<file path="src/rtl/wb_burst_master.sv">
// Wishbone B3 burst initiator: command + write stream in, registered-feedback burst out, read beats as pulses.
// Optional ack timeout/abort is built when VERSATILE_WB_MASTER_TIMEOUT_EN is defined.
module wb_burst_master #(
  parameter int timeout_cycles = 255
) (
  input  logic        wb_clk,
  input  logic        wb_rst_n,
  input  logic        cmd_valid,
  output logic        cmd_ready,
  input  logic        cmd_we,
  input  logic [29:0] cmd_adr,
  input  logic [1:0]  cmd_bte,
  input  logic [3:0]  cmd_len,
  input  logic [31:0] wr_data,
  input  logic [3:0]  wr_sel,
  input  logic        wr_valid,
  output logic        wr_ready,
  output logic [31:0] rd_data,
  output logic        rd_valid,
  output logic        done,
  output logic        err,
  output logic [35:0] wb_adr_o,
  output logic [35:0] wb_dat_o,
  output logic        wb_cyc_o,
  output logic        wb_stb_o,
  input  logic [31:0] wb_dat_i,
  input  logic        wb_ack_i
);

  typedef enum logic [1:0] {IDLE, READ, WRITE} state_t;

  localparam logic [2:0] CTI_CLASSIC = 3'b000;
  localparam logic [2:0] CTI_INC     = 3'b010;
  localparam logic [2:0] CTI_END     = 3'b111;

  state_t      r_state, w_state_nxt;
  logic [29:0] r_adr;
  logic        r_we;
  logic [1:0]  r_bte;
  logic [2:0]  r_cti;
  logic [35:0] r_dat;
  logic        r_cyc, r_stb;
  logic [3:0]  r_left;   // acks still owed after the beat on the bus
  logic [4:0]  r_load;   // write beats not yet taken from the stream
  logic [31:0] r_rd_data;
  logic        r_rd_valid, r_done;

  logic        w_accept, w_ack, w_last, w_load, w_abort;
  logic [3:0]  w_len;
  logic [29:0] w_mask, w_adr_inc, w_adr_nxt;

  // Beats-1 for the incoming command; wrap bursts ignore cmd_len.
  always_comb begin
    case (cmd_bte)
      2'b01:   w_len = 4'd3;
      2'b10:   w_len = 4'd7;
      2'b11:   w_len = 4'd15;
      default: w_len = cmd_len;
    endcase
  end

  // Linear uses an all-ones mask, so one expression covers every burst type.
  always_comb begin
    case (r_bte)
      2'b01:   w_mask = 30'h3;
      2'b10:   w_mask = 30'h7;
      2'b11:   w_mask = 30'hF;
      default: w_mask = '1;
    endcase
  end

  assign w_adr_inc = r_adr + 30'd1;
  assign w_adr_nxt = (r_adr & ~w_mask) | (w_adr_inc & w_mask);

`ifdef VERSATILE_WB_MASTER_TIMEOUT_EN
  logic [9:0] r_tmo;
  logic       r_err;

  assign w_abort = r_stb & ~wb_ack_i & (r_tmo == 10'(timeout_cycles));

  always_ff @(posedge wb_clk or negedge wb_rst_n) begin
    if (!wb_rst_n) begin
      r_tmo <= '0;
      r_err <= 1'b0;
    end else begin
      r_err <= w_abort;
      if (!r_stb || wb_ack_i) r_tmo <= '0;
      else                    r_tmo <= r_tmo + 10'd1;
    end
  end

  assign err = r_err;
`else
  logic [9:0] w_unused_tmo;
  assign w_unused_tmo = 10'(timeout_cycles);
  assign w_abort      = 1'b0;
  assign err          = 1'b0;
`endif

  always_ff @(posedge wb_clk or negedge wb_rst_n) begin
    if (!wb_rst_n) r_state <= IDLE;
    else           r_state <= w_state_nxt;
  end

  always_comb begin
    w_state_nxt = r_state;
    case (r_state)
      IDLE:        if (w_accept) w_state_nxt = cmd_we ? WRITE : READ;
      READ, WRITE: if (w_last || w_abort) w_state_nxt = IDLE;
      default:     w_state_nxt = IDLE;
    endcase
  end

  // r_done keeps cmd_ready low through the done cycle.
  always_comb begin
    cmd_ready = (r_state == IDLE) & ~r_done;
    w_accept  = cmd_valid & cmd_ready;
    w_ack     = r_stb & wb_ack_i;
    w_last    = w_ack & (r_left == 4'd0);
    wr_ready  = (r_state == WRITE) & (r_load != 5'd0) & (~r_stb | w_ack);
    w_load    = wr_valid & wr_ready;
  end

  always_ff @(posedge wb_clk or negedge wb_rst_n) begin
    if (!wb_rst_n) begin
      r_adr      <= '0;
      r_we       <= 1'b0;
      r_bte      <= '0;
      r_cti      <= '0;
      r_dat      <= '0;
      r_cyc      <= 1'b0;
      r_stb      <= 1'b0;
      r_left     <= '0;
      r_load     <= '0;
      r_rd_data  <= '0;
      r_rd_valid <= 1'b0;
      r_done     <= 1'b0;
    end else begin
      r_rd_valid <= 1'b0;
      r_done     <= 1'b0;
      if (w_accept) begin
        r_adr  <= cmd_adr;
        r_we   <= cmd_we;
        r_bte  <= cmd_bte;
        r_cti  <= (w_len == 4'd0) ? CTI_CLASSIC : CTI_INC;
        r_left <= w_len;
        r_load <= cmd_we ? ({1'b0, w_len} + 5'd1) : 5'd0;
        r_cyc  <= 1'b1;
        r_stb  <= ~cmd_we;
      end else if (w_abort) begin
        r_cyc  <= 1'b0;
        r_stb  <= 1'b0;
        r_we   <= 1'b0;
        r_load <= '0;
        r_done <= 1'b1;
      end else if (w_last) begin
        r_cyc  <= 1'b0;
        r_stb  <= 1'b0;
        r_we   <= 1'b0;
        r_done <= 1'b1;
      end else begin
        if (w_ack) begin
          r_adr  <= w_adr_nxt;
          r_left <= r_left - 4'd1;
          r_cti  <= (r_left == 4'd1) ? CTI_END : CTI_INC;
        end
        // Write strobe tracks the beat register: refilled on load, emptied by ack.
        if (r_we) r_stb <= w_load | (r_stb & ~w_ack);
        if (w_load) begin
          r_dat  <= {wr_data, wr_sel};
          r_load <= r_load - 5'd1;
        end
      end
      if (w_ack && !r_we) begin
        r_rd_data  <= wb_dat_i;
        r_rd_valid <= 1'b1;
      end
    end
  end

  assign wb_adr_o = {r_adr, r_we, r_bte, r_cti};
  assign wb_dat_o = r_dat;
  assign wb_cyc_o = r_cyc;
  assign wb_stb_o = r_stb;
  assign rd_data  = r_rd_data;
  assign rd_valid = r_rd_valid;
  assign done     = r_done;

endmodule

</file>
<file path="config.mk">
export PLATFORM = asap7
export DESIGN_NAME = wb_burst_master
export DESIGN_NICKNAME = d
export VERILOG_FILES = /design/src/rtl/wb_burst_master.sv
export SDC_FILE = /design/constraint.sdc
export NUM_CORES = 1
export LEC_CHECK = 0
export ABC_AREA = 1
export BUFFER_PORTS_ARGS = -buffer_cell BUFx2_ASAP7_75t_R
export CORE_UTILIZATION = 58
export CORNER = BC
export CTS_CLUSTER_SIZE = 28
export DETAILED_ROUTE_END_ITERATION = 10
export PLACE_DENSITY = 0.88
export SETUP_SLACK_MARGIN = 10.0
export SKIP_LAST_GASP = 1
export SYNTH_ARGS = -nofsm -noshare
export SYNTH_HDL_FRONTEND = slang
export SYNTH_SLANG_ARGS = --single-unit
export TNS_END_PERCENT = 50
</file>
<file path="constraint.sdc">
# times in ps, capacitances in fF
create_clock -name wb_clk -period 390 [get_ports wb_clk]
set_input_delay 39 -clock wb_clk [delete_from_list [all_inputs] [get_ports wb_clk]]
set_output_delay 39 -clock wb_clk [all_outputs]
set_load 10 [all_outputs]
</file>
# Word level (Yosys, flattened, before mapping)
# Cells that the tools add are included.
# word_totals
register_bits,119
input_bits,110
elab_cells,94
# op_classes
n_addsub,4
eq_ne,12
muxes,30
bitwise_logic,20
n_reduce_logical,15
# op_table
cell,n
30-bit 2-to-1 mux,3
30-bit case mux with 3 select lines,1
30-bit bitwise AND,2
30-bit by 1-bit adder with 30-bit output (second input constant),1
30-bit NOT,1
30-bit bitwise OR,1
5-bit 2-to-1 mux,4
3-bit 2-to-1 mux,4
4-bit 2-to-1 mux,3
4-bit case mux with 3 select lines,1
2-bit == test (second input constant),5
1-bit 2-to-1 mux,9
1-bit bitwise AND,8
4-bit zero test,2
2-bit 2-to-1 mux,4
2-bit by 1-bit == test with 1-bit output (second input constant),3
2-bit inequality test (second input constant),3
1-bit NOT,6
2-bit AND reduction,3
2-bit nonzero test,3
4-bit by 1-bit adder with 5-bit output (second input constant),1
5-bit nonzero test,1
5-bit by 1-bit subtractor with 5-bit output (second input constant),1
4-bit by 1-bit == test with 1-bit output (second input constant),1
other kinds (9),10

# Longest topological paths before layout
# depth
ltp_word,8
ltp_mapped,10
mapped_depth_nobuf,8

# Worst setup path before layout
# Ideal clock, no wire load.
# synth_path
path_kind,register to register
from,register r_stb (netlist: wb_stb_o)
to,register r_dat[27] (netlist: wb_dat_o[27])
setup_ps,14.8
arrival_ps,194.7
path_slack_ps,180.5
stages_incl_launch_ff,9
path_buffers,2
path_cell_list,DFFASRHQNx1 > INVx3 > NAND2x2 > AND3x1 > OA21x2 > BUFx6f > BUFx6f > AND3x1 > AO21x1
# synth_between
elab_chain_len,5
elab_cells_between_ends,8
# synth_rtl
item,line,text
from (decl),42,"logic r_cyc, r_stb;"
from (signal assigned),149,r_stb <= ~cmd_we;
from (signal assigned),168,if (r_we) r_stb <= w_load | (r_stb & ~w_ack);
1-bit bitwise AND or 1-bit NOT (tied branches),"118, 120",
1-bit bitwise OR *,120,wr_ready = (r_state == WRITE) & (r_load != 5'd0) & (~r_stb | w_ack);
1-bit bitwise AND *,120,
net wr_ready,17,"output logic wr_ready,"
1-bit bitwise AND *,121,w_load = wr_valid & wr_ready;
3-bit AND reduction (no line) *,n/a,
to (signal assigned),170,"r_dat <= {wr_data, wr_sel};"
to (decl),41,logic [35:0] r_dat;
# Mark *: on every way through the listed nets, which the timed path passes. The rest lies on a longest branch.
# A chain may end at the register's enable or synchronous reset.

# Worst setup path after layout
# layout_path
from,register r_state[0]
to,register r_adr[1]
# layout_between
elab_chain_len,5
elab_cells_between_ends,7
# layout_rtl
item,line,text
from (decl),36,"state_t r_state, w_state_nxt;"
from (signal assigned),102,else r_state <= w_state_nxt;
2-bit zero test *,116,cmd_ready = (r_state == IDLE) & ~r_done;
1-bit bitwise AND *,116,
1-bit bitwise AND *,117,w_accept = cmd_valid & cmd_ready;
2-bit inequality test (no line) or 2-bit nonzero test (tied branches),n/a,
2-bit AND reduction (no line),n/a,
to (signal assigned),142,r_adr <= cmd_adr;
to (signal assigned),163,r_adr <= w_adr_nxt;
to (decl),37,logic [29:0] r_adr;
# Every way passes the cells marked *; elsewhere a longest branch is shown, timed or not.

==> results_dict.tcl <==
set metrics [dict create \
    grt_max_degree 56 \
    antenna_cells 0 \
    cts_tree "built" \
    hp-class "in -> reg" \
    root_buffer "BUFx4" \
    finalWirelength_um 2644 \
    cts_resized 0 \
    finish.utilization 0.7942 \
    ys_ff_latch 118 \
    drc 0 \
    initial_core_util 0.5957 \
    seqPwrFrac 0.263 \
    num_vias 8714 \
    wire_per_inst_um 2.014 \
    path_clk_slew_ps 12 \
    via_per_inst 6.637 \
    whs_ps 3.271 \
    globalRouteTotalUtil 0.1339 \
    area.growth.synth_to_final_pct 33.31 \
    grt_pass1_vias 8022 \
    worst_pin_slew_ps 198.3 \
    grt_pass1_wl_um 3974 \
    period_share 0.7954 \
    dr_wl_m3_um 1305 \
    cts.sinks 118 \
    swShare 0.5197 \
    die_w_um 15.27 \
    skew_ps 4.115 \
    htreeDepth 4 \
    yosysWarnings 1 \
    die_area_sq_um 233.2 \
    io_pins 221 \
    drive_gt1_frac 0.3657 \
    first_pass_iters 4 \
    end_kind "flop" \
    critPathArrivalTime_ps 356 \
    synth_top_area_share 0.4379 \
    cts_hold_buffers 87 \
    max_freq_mhz 3224 \
    netlist_area_sq_um 102.1 \
    powerDensity_nw_per_um2 26230 \
    wl_m2_um 763 \
    synth-seq-area-share 0.4379 \
    critPathRequiredTime_ps 435 \
    hpwl_um 1751 \
    critPathKind "reg -> reg" \
    drtIter0Drc 320 \
    postLayoutCellArea_sq_um 136.2 \
    synthCells 769 \
    wl_m4_um 458 \
    rr_worst_depth 7 \
    hold_violations 0 \
    synthTopCellsByArea "DFFASRHQNx1, NOR2x1, AO21x1" \
    yosysTopAreaCell "DFFASRHQNx1" \
    ys_types 37 \
    slew_headroom 0.3802 \
    pwr-share-comb 0.596 \
    startpoint_type "flop" \
    cts-buffers-inserted 17 \
    vdd_ir_drop_max_mv 6.644 \
    cts_buffer_depth 2 \
    ant_nets 0 \
    p_switching_mw 1.856 \
    num_rows 48 \
    drv_cap 0 \
    status "completed" \
    cp_max_fo 29 \
    globalRoute.totalOverflow 0 \
    setup_viol 0 \
    fin_nets 1314 \
    cts_setup_buffers 0 \
    pwr-share-clk 0.141 \
    core_sq_um 171.5 \
    period_needed_ps 310.2 \
    rsz0062_at_grt "no" \
    p_int_mw 1.716 \
    port_buffers 219 \
    gp_congestion 0.5839 \
    die_y_um 15.27 \
    syn_area_per_cell_sq_um 0.1328 \
    p_leak_nw 64.44 \
    clkLatencyLatePin_ps 62 \
    min_path_cells 3 \
    slew_viol_final 0 \
    setup_tns_ps 0 \
    placed_area_sq_um 122.9 \
]
[worst paths after layout]
kind,start,to,slack (ps)
max in group asynchronous,wb_rst_n,r_load[3],271
worst max register to register,r_state[0],r_adr[1],80
worst min register to register,r_cti[1],r_cti[1],41
worst min-delay path,wb_dat_i[31],rd_data[31],3
worst max-delay path,r_state[0],r_adr[1],80
min in group asynchronous,wb_rst_n,rd_data[8],7
[registers in the layout, indices dropped and copies added (netlist names)]
name	flops
wb_stb_o	1
wb_dat_o	36
r_we	1
done	1
rd_valid	1
r_left	4
wb_cyc_o	1
r_adr	30
rd_data	32
r_state	2
r_load	5
r_cti	2
r_bte	2
[power groups by stage]
stage | combinational, mW | sequential, mW | clock, mW
6_report | 2.13 | 0.939 | 0.504
3_5_place_dp | 2.08 | 0.939 | 0
2_1_floorplan | 1.79 | 0.915 | 0
5_1_grt | 2.20 | 0.950 | 0.523
4_1_cts | 2.10 | 0.931 | 0.503
3_3_place_gp | 2.06 | 0.934 | 0
[cell families (layout without fill, tap and decap cells)]
group / after synthesis / count (layout) / synth area share
compound gates: 193 / 193 / 0.1978
xor+xnor: 9 / 9 / 0.01413
buf+inv: 181 / 512 / 0.1008
flops: 118 / 118 / 0.4379
other cells: 2 / 119 / 0.0008564
simple gates: 266 / 266 / 0.2485
[cells in the mapped netlist (all sizes together)]
| library cell | instances |
|---|---|
| AO22 | 5 |
| OAI21 | 42 |
| TIEHI | 1 |
| AND3 | 56 |
| DFFASRHQN | 118 |
| AOI21 | 23 |
| AND2 | 25 |
| AND4 | 2 |
| AND5 | 1 |
| AOI22 | 3 |
| BUF | 38 |
| NOR3 | 5 |
| AOI211 | 4 |
| NOR2 | 97 |
| NAND2 | 64 |
| INV | 143 |
| XOR2 | 9 |
| NAND3 | 13 |
| OR4 | 2 |
| OA21 | 20 |
| OAI22 | 4 |
| OR2 | 1 |
| AO21 | 87 |
| TIELO | 1 |
| AO32 | 2 |
| OA211 | 3 |
[layout by cell type (no fill, tap or decap), types with 2 or more instances in the layout]
| master | count |
|---|---|
| BUFx2 | 330 |
| INVx1 | 137 |
| DFFASRHQNx1 | 118 |
| TIEHIx1 | 118 |
| NOR2x1 | 95 |
| AO21x1 | 86 |
| NAND2x1 | 58 |
| AND3x1 | 54 |
| OAI21x1 | 42 |
| AND2x2 | 25 |
| AOI21x1 | 23 |
| OA21x2 | 20 |
| BUFx10 | 16 |
| NAND3x1 | 12 |
| XOR2x2 | 9 |
| INVx3 | 8 |
| BUFx3 | 7 |
| NAND2x2 | 6 |
| AO22x1 | 5 |
| NOR3x1 | 5 |
| OAI22x1 | 4 |
| AOI211x1 | 4 |
| INVx5 | 4 |
| INVx2 | 3 |
| OA211x2 | 3 |
| AOI22x1 | 3 |
| NOR2x2 | 2 |
| OR4x1 | 2 |
| AND4x1 | 2 |
| AO32x1 | 2 |
| CKINVDCx5p33 | 2 |
| INVx4 | 2 |
[routing by layer]
metal / share of wire / track usage
M2: 0.29 / 0.2923
M3: 0.49 / 0.2717
M4: 0.17 / 0.05307
M5: 0.043 / 0.04093
M6: 0.00076 / 0
M7: 0 / 0
[worst max-delay path: stages, from the launching register on]
cell and delay, ps:
DFFASRHQNx1 48, AND3x1 34, NAND2x2 33, NAND2x2 66
INVx2 58, NOR2x1 25, NOR2x1 12, AOI211x1 11
[area by class of cell]
class                           count  area (sq um)
Clock buffer                       19         3.674
Clock inverter                     13         1.589
Fill cell                         745         35.28
Inverter                          143         6.386
Multi-Input combinational cell    468         47.05
Sequential cell                   118         44.73
Tap cell                           96         2.799
Tie cell                          119         5.205
Timing Repair Buffer              337         24.74
[stage by stage]
step	power, mW	cells	worst slack [ps]
after floorplan	2.704	886	180.5
after global placement	2.994	1171	86.47
after detailed placement	3.015	1171	83.11
after CTS	3.538	1290	80.71
after global routing	3.668	1313	63.09
final	3.572	1313	79.80
No activity file was read; power rests on OpenSTA's default activity.
